<file path="src/rtl/lfsr_gen.sv">
// Parametrised Galois LFSR with free-run and counted-burst stepping, zero-lock
// recovery and period-wrap detection against the last loaded seed.
module lfsr_gen #(
  parameter int unsigned        WIDTH = 26,
  parameter logic [WIDTH-1:0]   POLY  = WIDTH'('h183),
  parameter logic [WIDTH-1:0]   SEED  = WIDTH'(1),
  parameter int unsigned        CW    = 16
) (
  input  logic             clk,
  input  logic             rst,
  input  logic             en,
  input  logic             load,
  input  logic [WIDTH-1:0] din,
  input  logic             burst_start,
  input  logic [CW-1:0]    burst_len,
  output logic [WIDTH-1:0] q,
  output logic             out_bit,
  output logic             valid,
  output logic             busy,
  output logic             done,
  output logic             wrap,
  output logic             zero_fix
);

  typedef enum logic [0:0] {StIdle, StBurst} state_e;

  state_e           state_q;
  logic [WIDTH-1:0] lfsr_q;
  logic [WIDTH-1:0] seed_q;
  logic [CW-1:0]    cnt_q;
  logic             valid_q, done_q, wrap_q, zero_fix_q;
  logic [WIDTH-1:0] nxt;

  always_comb begin
    nxt = {lfsr_q[WIDTH-2:0], 1'b0} ^ (lfsr_q[WIDTH-1] ? POLY : '0);
  end

  always_ff @(posedge clk or posedge rst) begin
    if (rst) begin
      state_q    <= StIdle;
      lfsr_q     <= SEED;
      seed_q     <= SEED;
      cnt_q      <= '0;
      valid_q    <= 1'b0;
      done_q     <= 1'b0;
      wrap_q     <= 1'b0;
      zero_fix_q <= 1'b0;
    end else begin
      valid_q    <= 1'b0;
      done_q     <= 1'b0;
      wrap_q     <= 1'b0;
      zero_fix_q <= 1'b0;
      if (load) begin
        // A zero seed would lock the register, so substitute the default.
        if (din != '0) begin
          lfsr_q <= din;
          seed_q <= din;
        end else begin
          lfsr_q     <= SEED;
          seed_q     <= SEED;
          zero_fix_q <= 1'b1;
        end
        state_q <= StIdle;
        cnt_q   <= '0;
      end else if (lfsr_q == '0) begin
        lfsr_q     <= SEED;
        zero_fix_q <= 1'b1;
      end else begin
        case (state_q)
          StIdle: begin
            if (burst_start) begin
              if (burst_len != '0) begin
                cnt_q   <= burst_len;
                state_q <= StBurst;
              end else begin
                done_q <= 1'b1;
              end
            end else if (en) begin
              lfsr_q  <= nxt;
              valid_q <= 1'b1;
              wrap_q  <= (nxt == seed_q);
            end
          end
          StBurst: begin
            lfsr_q  <= nxt;
            valid_q <= 1'b1;
            wrap_q  <= (nxt == seed_q);
            if (cnt_q != '0) begin
              cnt_q <= cnt_q - CW'(1);
            end
            if (cnt_q <= CW'(1)) begin
              state_q <= StIdle;
              done_q  <= 1'b1;
            end
          end
          default: state_q <= StIdle;
        endcase
      end
    end
  end

  assign q        = lfsr_q;
  assign out_bit  = lfsr_q[WIDTH-1];
  assign valid    = valid_q;
  assign busy     = (state_q == StBurst);
  assign done     = done_q;
  assign wrap     = wrap_q;
  assign zero_fix = zero_fix_q;

endmodule

</file>
<file path="config.mk">
export PLATFORM = asap7
export DESIGN_NAME = lfsr_gen
export DESIGN_NICKNAME = d
export VERILOG_FILES = /design/src/rtl/lfsr_gen.sv
export SDC_FILE = /design/constraint.sdc
export NUM_CORES = 1
export LEC_CHECK = 0
export BUFFER_PORTS_ARGS = -buffer_cell BUFx2_ASAP7_75t_R
export CAP_MARGIN = 5
export CELL_PAD_IN_SITES_DETAIL_PLACEMENT = 1
export CELL_PAD_IN_SITES_GLOBAL_PLACEMENT = 1
export CORE_MARGIN = 1
export CORE_UTILIZATION = 30
export CORNER = TC
export DETAILED_ROUTE_END_ITERATION = 12
export GPL_TIMING_DRIVEN = 0
export PLACE_DENSITY = 0.6
export SETUP_SLACK_MARGIN = 30.0
export SYNTH_ARGS = -nofsm -noshare
export SYNTH_HDL_FRONTEND = slang
export SYNTH_SLANG_ARGS = --single-unit
</file>
<file path="constraint.sdc">
# times in ps, capacitances in fF
create_clock -name clk -period 410 [get_ports clk]
set_input_delay 82 -clock clk [delete_from_list [all_inputs] [get_ports clk]]
set_output_delay 82 -clock clk [all_outputs]
set_load 10 [all_outputs]
</file>
==> results of run 1 <==
## final cells by class
class	instances	share of cell area, %
Clock inverter	3	0.333
Clock buffer	13	1.87
Sequential cell	73	35.1
Inverter	46	2.59
Multi-Input combinational cell	284	41.1
Tap cell	108	4.00
Tie cell	73	4.05
Buffer	26	2.96
Timing Repair Buffer	79	7.94
## metal layers
layer	vias up	share of wire, %	track usage, %
M1	1746	-	-
M2	2783	40	17.4
M3	253	50	15.3
M4	42	7.9	2.28
M5	0	2.2	1.79
M6	0	0	0
M7	-	0	0
## power groups by stage
stage                     clock network [mW]  registers, mW  logic [mW]
after floorplan                            0          0.231       0.218
after global placement                     0          0.237       0.263
after detailed placement                   0          0.237       0.266
after CTS                              0.148          0.232       0.267
after global routing                   0.154          0.234       0.276
final                                  0.147          0.232       0.266
## registers in the layout, summed over array words and instances (netlist names)
name	flops
zero_fix	1
done	1
q	26
busy	1
cnt_q	16
seed_q	26
valid	1
wrap	1
## cell usage after synthesis
| master | n | area, µm² |
|---|---|---|
| AND2x2 | 9 | 0.787 |
| AND3x1 | 10 | 0.875 |
| AND3x4 | 1 | 0.204 |
| AND4x1 | 18 | 1.84 |
| AND4x2 | 3 | 0.350 |
| AND5x1 | 4 | 0.467 |
| AO211x2 | 1 | 0.233 |
| AO21x1 | 5 | 0.437 |
| AO21x2 | 6 | 0.612 |
| AO32x1 | 3 | 0.350 |
| AOI211x1 | 1 | 0.175 |
| AOI21x1 | 27 | 3.15 |
| BUFx2 | 18 | 1.31 |
| BUFx3 | 2 | 0.175 |
| BUFx4f | 1 | 0.117 |
| BUFx6f | 5 | 0.729 |
| DFFASRHQNx1 | 73 | 27.7 |
| INVx1 | 45 | 1.97 |
| INVx2 | 1 | 0.0583 |
| NAND2x1 | 40 | 3.50 |
| NOR2x1 | 4 | 0.350 |
| NOR3x1 | 3 | 0.481 |
| OA211x2 | 25 | 2.92 |
| OA21x2 | 39 | 3.98 |
| OA31x2 | 1 | 0.219 |
| OAI21x1 | 4 | 0.467 |
| OAI22x1 | 17 | 2.48 |
| OR2x2 | 10 | 0.875 |
| OR3x1 | 3 | 0.262 |
| OR4x1 | 9 | 0.919 |
| OR5x1 | 2 | 0.233 |
| TIEHIx1 | 1 | 0.0437 |
| XNOR2x2 | 26 | 4.17 |
| XOR2x2 | 13 | 2.08 |
## logic make-up after synthesis
| kind of cell | after synthesis |
|---|---|
| compound gates | 129 |
| simple gates | 116 |
| flops | 73 |
| buf+inv | 72 |
| xor+xnor | 39 |
| other cells | 1 |
## worst min path at each step
stage,startpoint,endpoint,cells after the start
after floorplan,cnt_q[15],cnt_q[15],1
after global placement,seed_q[7],seed_q[7],1
after detailed placement,seed_q[1],seed_q[1],1
after CTS,rst,cnt_q[4],2
after global routing,rst,done,2
final,rst,cnt_q[6],2
## worst max-delay path: stages, from the launching register on
cell	delay [ps]
DFFASRHQNx1	85
AND4x2	45
AND4x2	47
AOI211x1	72
BUFx6f	50
AOI21x1	15
==> metrics, run 1 <==
status=completed; M3 wire len=855 µm; P_int=385 µW; CP max FO=10; Compound-Gate Fraction of Synth Area=23.3%; RePlAce Congestion=0.559; Critical Path End=q[5]; antenna-violating nets left=0; initial DRC count=115; clock-pin slew on the worst setup and hold paths=25 ps; clk root buf=BUFx4; total gr overflow=0; pre-CTS WS=69.1 ps; Max clock buf depth=2; total CTS buffers=9; final hold vios=0; total of max-cap violations=0; pin count of the biggest net entering global routing=32; Sw Ratio=40.2%; fin area=78.8 µm²; Peak VDD IR=1.67 mV; M2 wire length=685 µm; chip height=16.7 µm; input/output buffers=77; Final WS setup=71.2 ps; DP Cell Count=689; Seq/Total Area, Yosys=42.9%; Syn. warnings=1; global-route wire length before repair=2.62 mm; Pleak=50.4 nW; vias in the first global route=4,591; post-layout util=36.9%; most common cell after layout, fill and taps aside=BUFx2; Clk pwr share=22.8%; Rows=54; xor/xnor share of the synthesized area=9.70%; required time of the critical path=455 ps; die width=16.7 µm; min cycle time layout=339 ps; Synth Register Bits=73; CP Capture Type=flip-flop; CTS tree=done; Wirelength per Cell=2.43 µm; post-DR vias/cell=6.84; Worst EP arrival=384 ps; max-slew violation count=0; Pwr Total=644 µW; Routed WL=1.72 mm; unrepaired setup endpoints after global routing=no; Fill cells=1,251; Least-Margin Pin Slew=137 ps; main combinational cell family by area after synthesis=compound AO/OA/AOI/OAI gates; IO Pins=79; vias=4,824; Netlist cell types=34; CP startpoint=q[24]; final setup violation count=0; Syn Area/Cell=0.150 µm²; register area=27.7 µm²; Pwr per Cell Area=8180 mW/mm²; kind of critical path=reg -> reg; wire length on M4=136 µm; core area=213 µm²; Hold Slack=36.1 ps; DRC violations left=0; DP Area=77.1 µm²; NetSw=259 µW; Area Overhead vs Synth=22.2%; register-to-register setup slack=71 ps; Clock Skew=6.06 ps; Setup TNS=0 ps; Initial Utilization=30.2%; worst r2r path cells=5; Comb pwr share=41.3%; commonest cells after routing, fill and taps aside=97 x BUFx2, 73 x DFFASRHQNx1, 73 x TIEHIx1, 44 x INVx1, 40 x NAND2x1; # diodes=0; HP Class=in -> async; DPL Wire Length=1.32 mm; number of gates resized after CTS=0; share of cells above drive strength 1=43.0%; Syn Inst Count=430; Slew headroom=57.2%; Initial DRT Pass Iterations=4; reg-to-reg startpoint=q[24]; Syn Std Cell Area=64.5 µm²; multi-input logic area=32.4 µm²; Post-CTS Setup Bufs=0; worst r2r dst=q[5]; die footprint=278 µm²; Fmax=2.95 GHz; CP startpoint kind=flip-flop; period utilisation layout=82.6%; Adder-Cell Fraction of Synth Area=0%; Final nets=639; post-cts hold buffer count=0; Seq pwr share=36.0%; Simple-Gate Fraction of Synth Area=17.3%; worst skew pair latency=66 ps; H-Tree Depth=3; clk sinks=73; Post-Layout Cell Count=705; Global Route Usage Sum=7.57%
Power figures use the tool's default switching activity.
==> inputs of run 2 (changes only) <==
--- a/config.mk
+++ b/config.mk
@@ -14,7 +14,7 @@
 export CORNER = TC
 export DETAILED_ROUTE_END_ITERATION = 12
 export GPL_TIMING_DRIVEN = 0
-export PLACE_DENSITY = 0.6
+export PLACE_DENSITY = 0.62
 export SETUP_SLACK_MARGIN = 30.0
 export SYNTH_ARGS = -nofsm -noshare
 export SYNTH_HDL_FRONTEND = slang
==> constraint.sdc (replaced) <==
# times in ps, capacitances in fF
create_clock -name clk -period 270 [get_ports clk]
set_input_delay 54 -clock clk [delete_from_list [all_inputs] [get_ports clk]]
set_output_delay 54 -clock clk [all_outputs]
set_load 10 [all_outputs]
==> run 2 against run 1 <==
Effect of this change:
- the run now ends with negative setup slack unresolved
- non-clock buffer count is 94 higher
- clock skew is 0.10 ps lower
- core utilization is 6.1 points higher
- sequential cell count stayed put
- die area stayed put
- count of clock-buffer cells in the layout stayed put
- largest power group unchanged
- worst setup slack worse by 84 ps
- cell count is 13% higher
- critical path type unchanged
- sequential share of layout area is 5.0 points lower
- combinational power is 120% higher
- total power is 77% higher
==> metrics, run 2 (synthesis results as in run 1) <==
Critical Path End=q[21]; global-route wire length before repair=2.80 mm; max-slew violation count=0; Initial DRT Pass Iterations=3; total of max-cap violations=0; input/output buffers=77; H-Tree Depth=3; post-cts hold buffer count=0; Area Overhead vs Synth=42.4%; Routed WL=1.84 mm; antenna-violating nets left=0; chip height=16.7 µm; status=complete, but fails checks; period utilisation layout=105%; CP max FO=5; min cycle time layout=283 ps; clock-pin slew on the worst setup and hold paths=22 ps; DRC violations left=0; worst r2r path cells=7; DP Cell Count=689; clk root buf=BUFx4; M3 wire len=937 µm; Fmax=3.53 GHz; worst skew pair latency=65 ps; initial DRC count=129; Initial Utilization=30.2%; commonest cells after routing, fill and taps aside=84 x BUFx3, 73 x DFFASRHQNx1, 73 x TIEHIx1, 64 x BUFx2, 43 x BUFx6f; most common cell after layout, fill and taps aside=BUFx3; RePlAce Congestion=0.573; HP Class=in -> async; clk sinks=73; share of cells above drive strength 1=55.0%; Max clock buf depth=2; total gr overflow=0; DPL Wire Length=1.31 mm; Slew headroom=59.1%; post-DR vias/cell=6.58; Worst EP arrival=330 ps; CP startpoint kind=flip-flop; total CTS buffers=9; Pleak=70.3 nW; Post-Layout Cell Count=797; Fill cells=1,332; vias in the first global route=5,054; Clock Skew=5.95 ps; pin count of the biggest net entering global routing=28; Global Route Usage Sum=8.08%; Pwr per Cell Area=12,400 mW/mm²; CP startpoint=q[25]; M2 wire length=704 µm; # diodes=0; IO Pins=79; register-to-register setup slack=-13 ps; Least-Margin Pin Slew=131 ps; unrepaired setup endpoints after global routing=yes; reg-to-reg startpoint=q[25]; final setup violation count=34; Wirelength per Cell=2.31 µm; final hold vios=0; Final WS setup=-13.0 ps; core area=213 µm²; Rows=54; required time of the critical path=317 ps; vias=5,242; CTS tree=done; worst r2r dst=q[21]; die footprint=278 µm²; Peak VDD IR=2.69 mV; die width=16.7 µm; Setup TNS=-164 ps; Final nets=733; failing checks=negative setup slack; wire length on M4=156 µm; kind of critical path=reg -> reg; CP Capture Type=flip-flop
==> run 2: per-layer routing <==
metal,share of wire (%),global-route usage (%),up-vias
M1,-,-,1932
M2,38,18.2,3002
M3,51,16.6,261
M4,8.5,2.65,47
M5,2.2,1.86,0
M6,0,0,0
M7,0,0,-
==> run 2: worst max-delay path, stage by stage (launching register included) <==
cell         delay, ps
DFFASRHQNx1         61
BUFx6f              23
AND4x1              35
AND3x4              33
AO211x2             43
BUFx6f              25
OA211x2             27
AO21x2              17
==> run 2: per-stage QoR <==
step	utilization (%)	hold slack [ps]	area [µm²]	power (mW)	worst slack, ps
final	43.1	9.60	91.9	1.14	-13.0
after detailed placement	36.3	60.8	77.3	0.768	-70.6
after floorplan	-	57.1	67.9	0.686	-21.4
after CTS	42.4	10.9	90.5	1.13	-8.82
after global placement	36.0	60.3	76.7	0.762	-70.1
after global routing	43.1	6.76	91.9	1.17	-17.5
==> run 2: cell type report <==
cell class / instances / area, µm² / area share, %
multi-input combinational: 284 / 32.8 / 35.7
sequential: 73 / 27.7 / 30.1
timing repair buffer: 173 / 17.9 / 19.4
tie: 73 / 3.19 / 3.48
tap: 108 / 3.15 / 3.43
buffer: 26 / 2.83 / 3.08
inverter: 46 / 2.62 / 2.86
clock buffer: 13 / 1.60 / 1.75
clock inverter: 1 / 0.0875 / 0.0952
==> run 2: power breakdown <==
part | leakage [nW] | total, mW | internal, mW | switching, mW
sequential | 12.8 | 0.332 | 0.301 | 0.0307
clock | 2.17 | 0.224 | 0.112 | 0.112
combinational | 55.4 | 0.582 | 0.300 | 0.282
total | 70.3 | 1.14 | 0.713 | 0.425
==> run 2: how the worst min path moves through the flow <==
stage                            start        end
final                              rst  cnt_q[11]
after floorplan              cnt_q[15]  cnt_q[15]
after global routing               rst  cnt_q[11]
after global placement       seed_q[7]  seed_q[7]
after detailed placement     seed_q[7]  seed_q[7]
after CTS                 burst_len[5]   cnt_q[5]
==> run 2: what timing repair did <==
action,4_1_cts,5_1_grt
setup endpoints to repair,73,75
resized for setup,144,7
setup buffers,80,12
gates cloned,2,0
pin swaps,16,6
==> inputs of run 3 (changes only) <==
--- a/config.mk
+++ b/config.mk
@@ -10,12 +10,13 @@
 export CELL_PAD_IN_SITES_DETAIL_PLACEMENT = 1
 export CELL_PAD_IN_SITES_GLOBAL_PLACEMENT = 1
 export CORE_MARGIN = 1
-export CORE_UTILIZATION = 30
+export CORE_UTILIZATION = 42
 export CORNER = TC
 export DETAILED_ROUTE_END_ITERATION = 12
 export GPL_TIMING_DRIVEN = 0
-export PLACE_DENSITY = 0.62
+export PLACE_DENSITY = 0.8
 export SETUP_SLACK_MARGIN = 30.0
 export SYNTH_ARGS = -nofsm -noshare
 export SYNTH_HDL_FRONTEND = slang
 export SYNTH_SLANG_ARGS = --single-unit
+export TNS_END_PERCENT = 10
==> run 3 against run 2 <==
Effect of this change:
- the flow still finishes with violations (negative setup slack)
- core utilization up 14 points
- sequential share of layout area up 2.1 points
- total power fell by 5.0%
- wire length fell by 5.2%
- first-iteration DRC count fell by 36%
- largest cell class unchanged
==> metrics, run 3 (synthesis results as in run 1) <==
Worst EP arrival=327 ps; core area=150 µm²; clk sinks=73; HP Class=in -> reg; fin area=85.8 µm²; Fill cells=1,054; failing checks=negative setup slack; vias=5,179; clock-pin slew on the worst setup and hold paths=23 ps; reg-to-reg startpoint=q[21]; # diodes=0; min cycle time layout=281 ps; Area Overhead vs Synth=33.0%; Peak VDD IR=2.77 mV; status=complete, but fails checks; crit path max-delay cell type=DFFASRHQNx1; die footprint=207 µm²; DP Area=76.6 µm²; CTS tree=done; vias in the first global route=4,859; Pleak=62.4 nW; final hold vios=0; DP Cell Count=671; CP max FO=5; worst skew pair latency=64 ps; Post-Layout Cell Count=735; Initial Utilization=43.1%; period utilisation layout=104%; CP Capture Type=flip-flop; total CTS buffers=9; DRC violations left=0; global-route wire length before repair=2.64 mm; clk root buf=BUFx4; kind of critical path=reg -> reg; delay-heaviest family, CP=compound AO/OA/AOI/OAI gates; worst path cell trace=AND4x1 -> AND4x2 -> AO211x2 -> BUFx3 -> OA211x2 -> AO21x1; worst hold start=burst_len[5]; CP startpoint kind=flip-flop; antenna-violating nets left=0; post-DR vias/cell=7.05; unrepaired setup endpoints after global routing=yes; commonest cells after routing, fill and taps aside=73 x DFFASRHQNx1, 73 x TIEHIx1, 71 x BUFx2, 45 x BUFx3; Wirelength per Cell=2.37 µm; Final nets=688; total of max-cap violations=0; share of cells above drive strength 1=50.5%; Pwr per Cell Area=12,600 mW/mm²; DPL Wire Length=1.24 mm; wire length on M4=152 µm; pre-CTS WS=-62.9 ps; Fmax=3.56 GHz; M2 wire length=595 µm; Seq pwr share=31.1%; P_int=674 µW; required time of the critical path=316 ps; Routed WL=1.74 mm; Hold Slack=11.6 ps; final setup violation count=18; Clk pwr share=21.8%; Clock Skew=4.23 ps; Initial DRT Pass Iterations=6; initial DRC count=82; Rows=45; input/output buffers=77; max incr delay on CP=67 ps; Comb pwr share=47.1%; Bufs and invs on worst path=1; Pwr Total=1.08 mW; NetSw=407 µW; Max clock buf depth=2; CP startpoint=q[21]; die width=14.4 µm; M3 wire len=927 µm; chip height=14.4 µm; Slew headroom=64.9%; total gr overflow=0; Final WS setup=-10.9 ps; IO Pins=79; Global Route Usage Sum=10.2%; pin count of the biggest net entering global routing=31; post-cts hold buffer count=0; H-Tree Depth=3; Sw Ratio=37.7%; RePlAce Congestion=0.566; max-slew violation count=0; Least-Margin Pin Slew=112 ps
run 3: changes by cell type in the layout (fill, tap and decap cells not counted), moves of 3 or more:
cell,change
BUFx3,-39
BUFx12f,-3
BUFx6f,-12
INVx1,+8
BUFx2,+7
BUFx8,+4
INVx3,-4
run 3: worst min-delay path: cells and delay by family:
family	cells	cell delay [ps]
AOI/OAI and AO/OA	2	21
buffers and inverters	1	17
run 3: cell type report:
cell class	instances	area (µm²)	share of cell area (%)
Multi-Input combinational cell	284	32.6	38.0
Clock buffer	14	1.82	2.12
Buffer	26	2.90	3.38
Clock inverter	1	0.0729	0.0850
Sequential cell	73	27.7	32.3
Tie cell	73	3.19	3.72
Tap cell	90	2.62	3.06
Timing Repair Buffer	128	12.5	14.6
Inverter	46	2.36	2.75
run 3: power by group through the flow:
stage | Sequential [mW] | Clock, mW | Combinational [mW]
floorplan | 0.351 | 0 | 0.332
finish | 0.336 | 0.236 | 0.509
global route | 0.338 | 0.250 | 0.525
global placement | 0.359 | 0 | 0.395
detailed placement | 0.360 | 0 | 0.402
CTS | 0.337 | 0.238 | 0.487
run 3: per-stage QoR:
stage          TNS (ps)  util, %
3_3_place_gp      -1863     50.8
4_1_cts            -163     56.1
3_5_place_dp      -1993     51.2
2_1_floorplan      -596        -
5_1_grt            -263     57.3
6_report          -95.3     57.3
run 3: what timing repair did:
| action | in CTS | in global routing |
|---|---|---|
| resized for setup | 96 | 10 |
| pin swaps | 19 | 12 |
| setup endpoints to repair | 73 | 75 |
| cloned | 1 | 1 |
| setup buffers | 31 | 16 |
run 3: final timing paths:
kind                               to  slack [ps]  depth (start not counted)
max                             q[20]         -11                          6
min                          cnt_q[5]          12                          3
max reg2reg                     q[20]         -11                          6
min reg2reg                 seed_q[7]          59                          1
max in group asynchronous  seed_q[18]         145                          4
min in group asynchronous       valid          12                          2
run 3: layer usage:
| metal | GRT usage (%) | vias to the layer above | share of wire, % |
|---|---|---|---|
| M7 | 0 | - | 0 |
| M2 | 21.3 | 2946 | 34 |
| M6 | 0 | 0 | 0 |
| M3 | 22.2 | 327 | 53 |
| M4 | 2.35 | 61 | 8.7 |
| M1 | - | 1843 | - |
| M5 | 3.57 | 2 | 3.8 |
